<file path="config.mk">
export PLATFORM = asap7
export DESIGN_NAME = acc_register_bank
export DESIGN_NICKNAME = d
export VERILOG_FILES = /design/src/rtl/acc_pkg.sv /design/src/rtl/sat_adder.sv /design/src/rtl/acc_register_bank.sv
export SDC_FILE = /design/constraint.sdc
export NUM_CORES = 1
export LEC_CHECK = 0
export BUFFER_PORTS_ARGS = -buffer_cell BUFx4_ASAP7_75t_R
export CAP_MARGIN = 20
export CORE_ASPECT_RATIO = 1.5
export CORE_MARGIN = 1.5
export CORE_UTILIZATION = 55
export CORNER = BC
export CTS_CLUSTER_DIAMETER = 5
export CTS_CLUSTER_SIZE = 16
export DETAILED_ROUTE_END_ITERATION = 16
export GPL_TIMING_DRIVEN = 0
export PLACE_DENSITY = 0.88
export SLEW_MARGIN = 5
export SYNTH_ARGS = -nofsm -noshare
export SYNTH_HDL_FRONTEND = slang
export SYNTH_SLANG_ARGS = --single-unit
export TNS_END_PERCENT = 10
</file>
<file path="constraint.sdc">
# times in ps, capacitances in fF
create_clock -name clk -period 525 [get_ports clk]
set_input_delay 105 -clock clk [delete_from_list [all_inputs] [get_ports clk]]
set_output_delay 105 -clock clk [all_outputs]
set_load 2 [all_outputs]
</file>
<file path="src/rtl/acc_pkg.sv">
// acc_pkg: shared definitions for the accumulator register bank.
//   state_e  - two-state frame FSM encoding (COLLECT / HOLD)
//   sat_max  - most positive W-bit signed value, returned in 64 bits
//   sat_min  - most negative W-bit signed value, returned in 64 bits
// Callers slice the low W bits of sat_max/sat_min to get the clamp constants.
package acc_pkg;

    typedef enum logic {
        ST_COLLECT = 1'b0,
        ST_HOLD    = 1'b1
    } state_e;

    function automatic logic signed [63:0] sat_max(input int w);
        return (64'sd1 <<< (w - 1)) - 64'sd1;
    endfunction

    function automatic logic signed [63:0] sat_min(input int w);
        return -(64'sd1 <<< (w - 1));
    endfunction

endpackage

</file>
<file path="src/rtl/sat_adder.sv">
// sat_adder: combinational W-bit signed adder with overflow detect.
//   a, b  - signed operands
//   sum   - a+b, clamped to MAX/MIN when SAT=1, wrapped modulo 2^W when SAT=0
//   ovf   - signed overflow of a+b, reported in both modes
module sat_adder
    import acc_pkg::*;
#(
    parameter int W   = 21,
    parameter int SAT = 1
) (
    input  logic [W-1:0] a,
    input  logic [W-1:0] b,
    output logic [W-1:0] sum,
    output logic         ovf
);

    localparam logic [63:0]  MAX64 = sat_max(W);
    localparam logic [63:0]  MIN64 = sat_min(W);
    localparam logic [W-1:0] MAX_V = MAX64[W-1:0];
    localparam logic [W-1:0] MIN_V = MIN64[W-1:0];

    logic [W-1:0] raw;

    always_comb begin
        raw = a + b;
        // Overflow only when both operands share a sign and the result flips it.
        ovf = (a[W-1] == b[W-1]) && (raw[W-1] != a[W-1]);
        sum = raw;
        if (SAT != 0 && ovf) begin
            sum = a[W-1] ? MIN_V : MAX_V;
        end
    end

endmodule

</file>
<file path="src/rtl/acc_register_bank.sv">
// acc_register_bank: CH independent signed accumulators. Each frame is DEPTH
// accepted input beats; the first beat loads, later beats add (saturate or
// wrap). After the last beat the result is held until downstream takes it.
//   clk, rst (async, active-low)  clear (sync frame abort, highest priority)
//   in_valid/in_ready/in_data     - beat input, channel c at [c*W +: W]
//   out_valid/out_ready/out_data  - result frame, same packing
//   ovf                           - per-channel sticky overflow for the frame
module acc_register_bank
    import acc_pkg::*;
#(
    parameter int W     = 21,
    parameter int CH    = 4,
    parameter int DEPTH = 8,
    parameter int SAT   = 1
) (
    input  logic            clk,
    input  logic            rst,
    input  logic            clear,
    input  logic            in_valid,
    output logic            in_ready,
    input  logic [CH*W-1:0] in_data,
    output logic            out_valid,
    input  logic            out_ready,
    output logic [CH*W-1:0] out_data,
    output logic [CH-1:0]   ovf
);

    localparam int          CW   = (DEPTH > 1) ? $clog2(DEPTH) : 1;
    localparam logic [CW-1:0] LAST = CW'(DEPTH - 1);

    state_e                  state_q, state_d;
    logic [CW-1:0]           cnt_q, cnt_d;
    logic [CH-1:0][W-1:0]    acc_q, acc_d;
    logic [CH-1:0]           ovf_q, ovf_d;
    logic [CH-1:0][W-1:0]    sum;
    logic [CH-1:0]           add_ovf;

    for (genvar c = 0; c < CH; c++) begin : g_ch
        sat_adder #(.W(W), .SAT(SAT)) u_add (
            .a   (acc_q[c]),
            .b   (in_data[c*W +: W]),
            .sum (sum[c]),
            .ovf (add_ovf[c])
        );
    end

    // Handshake outputs decode straight from the state flop, so there is no
    // combinational path from in_valid to out_valid.
    assign in_ready  = (state_q == ST_COLLECT);
    assign out_valid = (state_q == ST_HOLD);
    assign out_data  = acc_q;
    assign ovf       = ovf_q;

    always_comb begin
        state_d = state_q;
        cnt_d   = cnt_q;
        acc_d   = acc_q;
        ovf_d   = ovf_q;
        if (clear) begin
            state_d = ST_COLLECT;
            cnt_d   = '0;
            acc_d   = '0;
            ovf_d   = '0;
        end else if (state_q == ST_COLLECT) begin
            if (in_valid) begin
                if (cnt_q == '0) begin
                    acc_d = in_data;
                    ovf_d = '0;
                end else begin
                    acc_d = sum;
                    ovf_d = ovf_q | add_ovf;
                end
                if (cnt_q == LAST) begin
                    cnt_d   = '0;
                    state_d = ST_HOLD;
                end else begin
                    cnt_d = cnt_q + CW'(1);
                end
            end
        end else if (out_ready) begin
            state_d = ST_COLLECT;
        end
    end

    always_ff @(posedge clk or negedge rst) begin
        if (!rst) begin
            state_q <= ST_COLLECT;
            cnt_q   <= '0;
            acc_q   <= '0;
            ovf_q   <= '0;
        end else begin
            state_q <= state_d;
            cnt_q   <= cnt_d;
            acc_q   <= acc_d;
            ovf_q   <= ovf_d;
        end
    end

endmodule

</file>
# Word level (Yosys, flattened, before mapping)
# Index checks and enable logic that the tools add are counted.
[totals] register_bits=92 output_inout_bits=90 wordCells=56
[classes] n_addsub=5 n_mux=25 n_eq_ne=10 reduce_logical=7 bitwise=2
[op_table] operator="84-bit two-way mux" n=4
[op_table] operator="21-bit two-way mux" n=8
[op_table] operator="21-bit adder" n=4
[op_table] operator="4-bit two-way mux" n=4
[op_table] operator="3-bit two-way mux" n=4
[op_table] operator="1-bit two-way mux" n=5
[op_table] operator="1-bit equality test" n=4
[op_table] operator="1-bit logical AND" n=4
[op_table] operator="1-bit != test" n=4
[op_table] operator="4-bit bitwise OR" n=1
[op_table] operator="3-bit by 1-bit adder with 3-bit output (second input constant)" n=1
[op_table] operator="3-bit equality test (second input constant)" n=1
[op_table] operator="3-bit zero test" n=1
[op_table] operator="2-bit != test (second input constant)" n=1
[op_table] operator="2-bit AND reduction" n=1
[op_table] operator="2-bit nonzero test" n=1
[op_table] operator="1-bit NOT" n=1

# Depth between registers and ports, before layout
# Gate-level depths: netlist of the first run.
[depth] ltp_word=8 mapped_depth=14 ltp_nobuf=13

# Hierarchy
# Synthesis of the first run repeated with hierarchy kept, for this count alone.
[hier_totals] hier_cells=1248 area_unflattened_um2=156.589
[by_module_without_submodules] module="acc_register_bank" area_each_um2=75.174 n_inst=1 cells_each=516
[by_module_without_submodules] module="sat_adder at g_ch[1].u_add ..." area_each_um2=20.456 n_inst=3 cells_each=184
[by_module_without_submodules] module="sat_adder at g_ch[0].u_add" area_each_um2=20.048 n_inst=1 cells_each=180

# Worst setup path before layout of the first run
# No wires, ideal clock.
[synth_path] kind="input -> register" startpoint="in in_data[0]" endpoint="reg acc_q, in the netlist out_data[19]" setup_slack_ps=161.5 setup_time_ps=14.7 arrival_ps=348.9 n_path_buf=1 cell_stages=12 t_required_ps=510.3 cell_sequence="AND2x2 > FAx1 > INVx1 > MAJx2 > MAJx2 > AO21x1 > AO31x2 > AOI211x1 > AOI21x1 > BUFx2 > AND3x1 > OA21x2"
[synth_between] elab_chain_cells=8
[synth_lines] element="start, declared" line="acc_register_bank.sv:21" rtl="input logic [CH*W-1:0] in_data,"
[synth_lines] element="21-bit adder *" line="sat_adder.sv:25" rtl="raw = a + b;"
[synth_lines] element="1-bit != test" line="sat_adder.sv:27" rtl="ovf = (a[W-1] == b[W-1]) && (raw[W-1] != a[W-1]);"
[synth_lines] element="1-bit logical AND" line="sat_adder.sv:27"
[synth_lines] element="21-bit two-way mux *" line="sat_adder.sv:29" rtl="if (SAT != 0 && ovf) begin"
[synth_lines] element="84-bit two-way mux *" line="acc_register_bank.sv:66" rtl="if (cnt_q == '0) begin"
[synth_lines] element="84-bit two-way mux *" line="acc_register_bank.sv:65" rtl="if (in_valid) begin"
[synth_lines] element="84-bit two-way mux *" line="acc_register_bank.sv:64" rtl="end else if (state_q == ST_COLLECT) begin"
[synth_lines] element="84-bit two-way mux *" line="acc_register_bank.sv:59" rtl="if (clear) begin"
[synth_lines] element="end signal, assigned" line="acc_register_bank.sv:89" rtl="acc_q <= '0;"
[synth_lines] element="end signal, assigned" line="acc_register_bank.sv:94" rtl="acc_q <= acc_d;"
[synth_lines] element="end, declared" line="acc_register_bank.sv:33" rtl="logic [CH-1:0][W-1:0] acc_q, acc_d;"
# Mark *: on every way between the ends. The rest lies on a longest branch, timed or not. The select of a mux whose other input is x is not followed.
# A chain may end at the register's enable or synchronous reset.

# Worst setup path in the final report of the first run
# Same ends and word-level chain as after synthesis.

==> results of run 1 <==
## cells by family (layout without fill, tap and decap cells)
group / Yosys count / in the layout / share of synthesized area, %
other: 1 / 92 / 0.0291
adders and majority gates: 47 / 47 / 4.30
xor gates and xnor gates: 137 / 137 / 14.6
buffers and inverters: 198 / 391 / 7.02
and+or+nand+nor: 330 / 330 / 20.0
AOI/OAI and AO/OA: 400 / 400 / 30.9
DFF: 92 / 92 / 23.2
## state kept, by name, summed over array words and instances, names as in the netlist
name / flops
out_valid: 1
ovf: 4
out_data: 84
cnt_q: 3
## power by group through the flow
| stage | combinational (W) | clock (W) | sequential (W) |
|---|---|---|---|
| CTS | 0.000714 | 0.000178 | 0.000246 |
| finish | 0.000719 | 0.000178 | 0.000246 |
| global route | 0.000743 | 0.000185 | 0.000248 |
| detailed placement | 0.000712 | 0 | 0.000252 |
| floorplan | 0.000562 | 0 | 0.000248 |
| global placement | 0.000706 | 0 | 0.000251 |
## metal layers
metal	routed length, um	global-route usage, %	up-vias	part of all wire (%)
M1	-	-	4709	-
M2	1220	26.3	7115	30
M3	2200	28.7	1059	54
M4	549	3.46	123	13
M5	125	2.96	0	3.0
M6	0	0	0	0
M7	0	0	-	0
## worst min path at each step
| stage | from | endpoint | cells past startpoint |
|---|---|---|---|
| 2_1_floorplan | ovf[2] | ovf[2] | 1 |
| 3_3_place_gp | ovf[2] | ovf[2] | 1 |
| 3_5_place_dp | ovf[2] | ovf[2] | 1 |
| 4_1_cts | ovf[2] | ovf[2] | 1 |
| 5_1_grt | ovf[2] | ovf[2] | 1 |
| 6_report | ovf[2] | ovf[2] | 1 |
## cell usage in the layout, fill, tap and decap left out, drive strengths merged, types with 10 or more instances in the layout
master,Yosys,layout
OR3,19,19
AOI211,12,12
OA21,63,63
BUF,46,235
DFFASRHQN,92,92
OR2,43,43
AO32,58,58
AOI21,20,20
OA211,46,46
AND2,83,83
TIEHI,1,92
INV,152,156
NOR2,30,30
AO221,28,28
AO22,32,32
MAJ,43,43
XNOR2,113,113
AND3,43,43
AO21,101,101
NAND2,87,87
OAI21,20,20
XOR2,24,24
AND4,10,10
## through the flow
step                power (W)  hold WS, ps  area [sq um]  setup WS [ps]
finish                0.00114         39.9           179            161
global route          0.00118         40.4           179            159
CTS                   0.00114         39.3           179            170
detailed placement   0.000964         38.4           177            115
global placement     0.000957         39.0           177            116
floorplan            0.000810         37.5           154            161
## area by class of cell
| cell class | count | area share [%] |
|---|---|---|
| Multi-Input combinational cell | 914 | 58.7 |
| Sequential cell | 92 | 19.5 |
| Timing Repair Buffer | 177 | 10.1 |
| Inverter | 152 | 3.85 |
| Tap cell | 148 | 2.42 |
| Tie cell | 92 | 2.25 |
| Buffer | 46 | 2.07 |
| Clock buffer | 12 | 0.817 |
| Clock inverter | 4 | 0.196 |
## critical path, stage by stage
cell,delay [ps]
BUFx4,16
AND2x2,16
FAx1,18
INVx1,13
MAJx2,21
MAJx2,20
AO21x1,22
AO31x2,24
AOI211x1,42
AOI21x1,31
BUFx2,31
AND3x1,21
OA21x2,16
==> out/qor.yml, run 1 <==
timing:
  min_period_ps: 364
  grt_setup_unrepaired: "no"
  tns_ps: 0
  slew_headroom_pct: 23.0
  finalHoldViolCount: 0
  skew_ps: 4.16
  worst_pin_slew_ps: 246
  clock.fmax_ghz: 2.75
  slew_viol_final: 0
  timing.final.crit_share_pct: 69.3
  setup_violations: 0
global_routing:
  grt_max_degree: 93
  grt_pass1_vias: 11800
  grt_first_pass_wirelength_um: 6210
  overflow: 0
  track_usage_pct: 12.8
critical_path:
  r2r-start: "out_data[0]"
  crit_required_ps: 563
  startpoint_type: "primary input"
  startpoint: "in_data[0]"
  cp_max_fo: 10
  endpoint: "out_data[19]"
  cp-end-kind: "flip-flop"
  crit-reg2reg-capture: "out_data[17]"
  r2r_cells: 13
  r2r_slack_ps: 169
  crit_type: "in -> reg"
  critPathArrivalTime_ps: 402
synth:
  synth_ff_type: "DFFASRHQNx1"
  syn_inst: 1205
  yosys_register_bits: 92
  netlist_area_sq_um: 150
  synth.area.top_cells: "DFFASRHQNx1, XNOR2x2, AO21x1"
  netlist.area_leader.share_pct: 23.2
  syn_area_per_cell_sq_um: 0.125
  synth_cell_types: 48
  synthTopCellsByCount: "INVx1, XNOR2x2, AO21x1"
  synth-async-reset-ratio_pct: 100
  ys_seq_area_share_pct: 23.2
  yosysWarnings: 1
  yosysTopAreaCell: "DFFASRHQNx1"
  synth_most_common_cell: "INVx1"
floorplanning:
  num_rows: 74
  die_x_um: 16.5
  pin_count: 179
  start_util_pct: 56.0
  dieHeight_um: 23.2
  core_sq_um: 269
  die_area_sq_um: 384
detailed_routing:
  detail_route.first_pass.iterations: 4
  wire_per_inst_um: 2.50
  drt_iter0_drc: 309
  via_per_inst: 7.95
  drc_errors: 0
  ant_nets: 0
  num_vias: 13000
  wirelength_um: 4100
clock_tree:
  cts_sinks: 92
  cts-buffers-inserted: 9
  cts_buffer_depth: 2
  cts_tree: "done"
  cts_root_buf: "BUFx4"
  clk_pin_slew_ps: 21
  hold_buffers: 0
  cts_resized: 0
  insertion_delay_ps: 53
  htree_levels: 3
  postCtsSetupRepairBufs: 0
power_and_ir_drop:
  ir_drop_mv: 2.35
  internal_power_w: 0.000673
  pwr-share-clk_pct: 15.6
  power_switching_share_pct: 41.1
  seqPwrFrac_pct: 21.6
  p_sw_w: 0.000470
  power_density_mw_per_mm2: 6400
  power_frac_comb_pct: 62.9
  leakage_nw: 111
layout:
  regArea_sq_um: 34.9
  utilization_pct: 66.4
  layout.nets: 1577
  diodes: 0
  final_cell_count_no_fill: 1637
  syn2layout_area_growth_pct: 18.7
  post_route_cells_drive_above_1_share_pct: 46.1
  multi_input_area_sq_um: 105
  fill_cells: 1440
placed_design:
  place_inst: 1621
  hpwl_um: 3200
  routabilityCongestion: 0.617
  portBuffers: 177
min_path:
  min-delay-path-class: "reg -> reg"
run:
  cap_viol_max_count: 0
outcome:
  status: "completed"
Note: power is estimated with default switching activity, not from simulation.
==> run 2: changes to the inputs <==
--- a/config.mk
+++ b/config.mk
@@ -5,17 +5,18 @@
 export SDC_FILE = /design/constraint.sdc
 export NUM_CORES = 1
 export LEC_CHECK = 0
+export ABC_AREA = 1
 export BUFFER_PORTS_ARGS = -buffer_cell BUFx4_ASAP7_75t_R
 export CAP_MARGIN = 20
 export CORE_ASPECT_RATIO = 1.5
 export CORE_MARGIN = 1.5
-export CORE_UTILIZATION = 55
+export CORE_UTILIZATION = 54
 export CORNER = BC
 export CTS_CLUSTER_DIAMETER = 5
 export CTS_CLUSTER_SIZE = 16
 export DETAILED_ROUTE_END_ITERATION = 16
 export GPL_TIMING_DRIVEN = 0
-export PLACE_DENSITY = 0.88
+export PLACE_DENSITY = 0.89
 export SLEW_MARGIN = 5
 export SYNTH_ARGS = -nofsm -noshare
 export SYNTH_HDL_FRONTEND = slang
==> constraint.sdc (replaced) <==
# times in ps, capacitances in fF
create_clock -name clk -period 330 [get_ports clk]
set_input_delay 66 -clock clk [delete_from_list [all_inputs] [get_ports clk]]
set_output_delay 66 -clock clk [all_outputs]
set_load 2 [all_outputs]
==> run 2 against run 1 <==
Against the previous run:
- global-route usage down 1.3 points
- sequential power up 59%
- clock skew down 0.79 ps
- via count up 7.6%
- wire length up 5.2%
- area after synthesis up 19%
- first-iteration DRC count down 43%
- combinational power up 77%
- sequential share of layout area down 2.8 points
- synthesized cell count up 29%
- final cell count up 22%
- clock power up 120%
- critical path type is now reg -> reg
- critical endpoint is now out_data[27]
- largest cell class unchanged
- highest routed layer unchanged
==> out/qor.yml, run 2 <==
outcome:
  status: "completed"
critical_path:
  startpoint: "out_data[21]"
  critPathArrivalTime_ps: 350
  startpoint_type: "flip-flop"
  crit_required_ps: 368
  cp_max_fo: 10
  cp-end-kind: "flip-flop"
  crit_type: "reg -> reg"
  r2r-start: "out_data[21]"
timing:
  slew_viol_final: 0
  clock.fmax_ghz: 3.21
  tns_ps: 0
  min_period_ps: 311
  worst_pin_slew_ps: 225
  setup_violations: 0
  slew_headroom_pct: 29.7
  timing.final.crit_share_pct: 94.3
  hold_slack_ps: 32.9
  skew_ps: 3.37
  grt_setup_unrepaired: "no"
  finalHoldViolCount: 0
detailed_routing:
  ant_nets: 0
  wire_per_inst_um: 2.15
  detail_route.first_pass.iterations: 4
  via_per_inst: 6.99
  num_vias: 14000
  wirelength_um: 4310
  drt_iter0_drc: 176
  drc_errors: 0
layout:
  syn2layout_area_growth_pct: 16.7
  final_area_sq_um: 208
  largest_register_ffs: 84
  fill_cells: 1680
  layout.nets: 1929
  final_cell_mix: "INVx1, NAND2x1, OAI21x1, BUFx4, NOR2x1"
  post_route_cells_drive_above_1_share_pct: 29.5
  mostFrequentLayoutCell: "INVx1"
  diodes: 0
synth:
  synth_xor_area_share_pct: 13.1
  yosysTopAreaCell: "DFFASRHQNx1"
  syn_inst: 1556
  synthTopCellsByCount: "INVx1, NAND2x1, OAI21x1"
  synth-async-reset-ratio_pct: 100
  syn_area_per_cell_sq_um: 0.115
  synth-compound-area-share_pct: 29.5
  synth.area.top_cells: "DFFASRHQNx1, OAI21x1, NAND2x1"
  ys_seq_area_share_pct: 19.6
  synth_comb_area_leader: "compound AO/OA/AOI/OAI gates"
  netlist.area_leader.share_pct: 19.6
  yosysWarnings: 1
  yosys.area_share.adder_pct: 1.34
  synth_most_common_cell: "INVx1"
  synth_ff_type: "DFFASRHQNx1"
  yosys.area_share.simple_pct: 27.6
  synth_cell_types: 38
  netlist_area_sq_um: 178
  yosys_register_bits: 92
power_and_ir_drop:
  fin_total_pwr_w: 0.00205
  power_density_mw_per_mm2: 9850
  ir_drop_mv: 3.12
  leakage_nw: 126
floorplanning:
  num_rows: 81
  start_util_pct: 55.1
  die_x_um: 17.8
  dieHeight_um: 25.2
  core_sq_um: 324
  die_area_sq_um: 450
  pin_count: 179
placed_design:
  portBuffers: 178
  routabilityCongestion: 0.591
  hpwl_um: 3620
  placed_cell_area_sq_um: 205
run:
  cap_viol_max_count: 0
min_path:
  hp-start: "clear"
  min-delay-path-class: "in -> reg"
clock_tree:
  cts_root_buf: "BUFx8"
  hold_buffers: 0
  cts_buffer_depth: 2
  cts_sinks: 92
  cts-buffers-inserted: 9
  clk_pin_slew_ps: 15
  cts_resized: 0
  insertion_delay_ps: 44
  htree_levels: 3
  cts_tree: "done"
  postCtsSetupRepairBufs: 0
global_routing:
  grt_max_degree: 93
  grt_pass1_vias: 13500
  track_usage_pct: 11.5
  grt_first_pass_wirelength_um: 6730
  overflow: 0
run 2: final timing paths:
path / end / slack (ps) / depth (start not counted)
worst max-delay path: out_data[27] / 19 / 14
worst min-delay path: out_valid / 33 / 2
worst max register to register: out_data[27] / 19 / 14
worst min register to register: out_data[20] / 39 / 1
max in group asynchronous: out_data[49] / 223 / 1
min in group asynchronous: out_data[66] / 54 / 1
run 2: area by class of cell:
type | count | area, sq um | area share, %
Timing Repair Buffer | 178 | 18.2 | 8.74
Sequential cell | 92 | 34.9 | 16.8
Clock inverter | 1 | 0.0875 | 0.0421
Multi-Input combinational cell | 1158 | 128 | 61.3
Inverter | 263 | 11.8 | 5.67
Tie cell | 92 | 4.02 | 1.94
Buffer | 42 | 3.97 | 1.91
Clock buffer | 15 | 2.76 | 1.33
Tap cell | 162 | 4.72 | 2.27
run 2: metal layers:
metal / global-route usage (%) / up-vias / routed length, um
M7: 0 / - / 0
M6: 0 / 0 / 0
M5: 2.84 / 0 / 136
M4: 3.07 / 136 / 485
M3: 27.2 / 881 / 2390
M2: 22.1 / 7595 / 1300
M1: - / 5382 / -
run 2: logic make-up after synthesis:
kind of cell / after synthesis
fa+ha+maj: 16
xor+xnor: 145
compound gates: 475
flops: 92
simple gates: 522
other cells: 1
buf+inv: 305
run 2: power breakdown:
group / internal [W] / leakage [nW] / switching, W
Sequential: 0.000340 / 9.79 / 0.0000512
Combinational: 0.000559 / 114 / 0.000715
Clock: 0.000224 / 2.54 / 0.000160
Total: 0.00112 / 126 / 0.000926
run 2: per-stage QoR:
stage | util [%] | setup slack [ps] | cells
floorplan | - | 41.4 | 1647
global placement | 63.4 | 2.52 | 1987
detailed placement | 63.4 | -1.26 | 1987
CTS | 64.3 | 20.8 | 2003
global route | 64.3 | 7.92 | 2003
finish | 64.3 | 18.9 | 2003
run 2: critical path, cell delays in order (launching register included):
cell and delay, ps:
DFFASRHQNx1 50, INVx1 12, AND2x2 22, FAx1 18, INVx1 18, NAND2x1 13
AO21x1 25, NOR2x2 15, OAI21x1 23, NAND2x2 11, OAI21x1 36, BUFx12f 27
NOR2x2 9, OAI21x1 11, OAI21x1 9
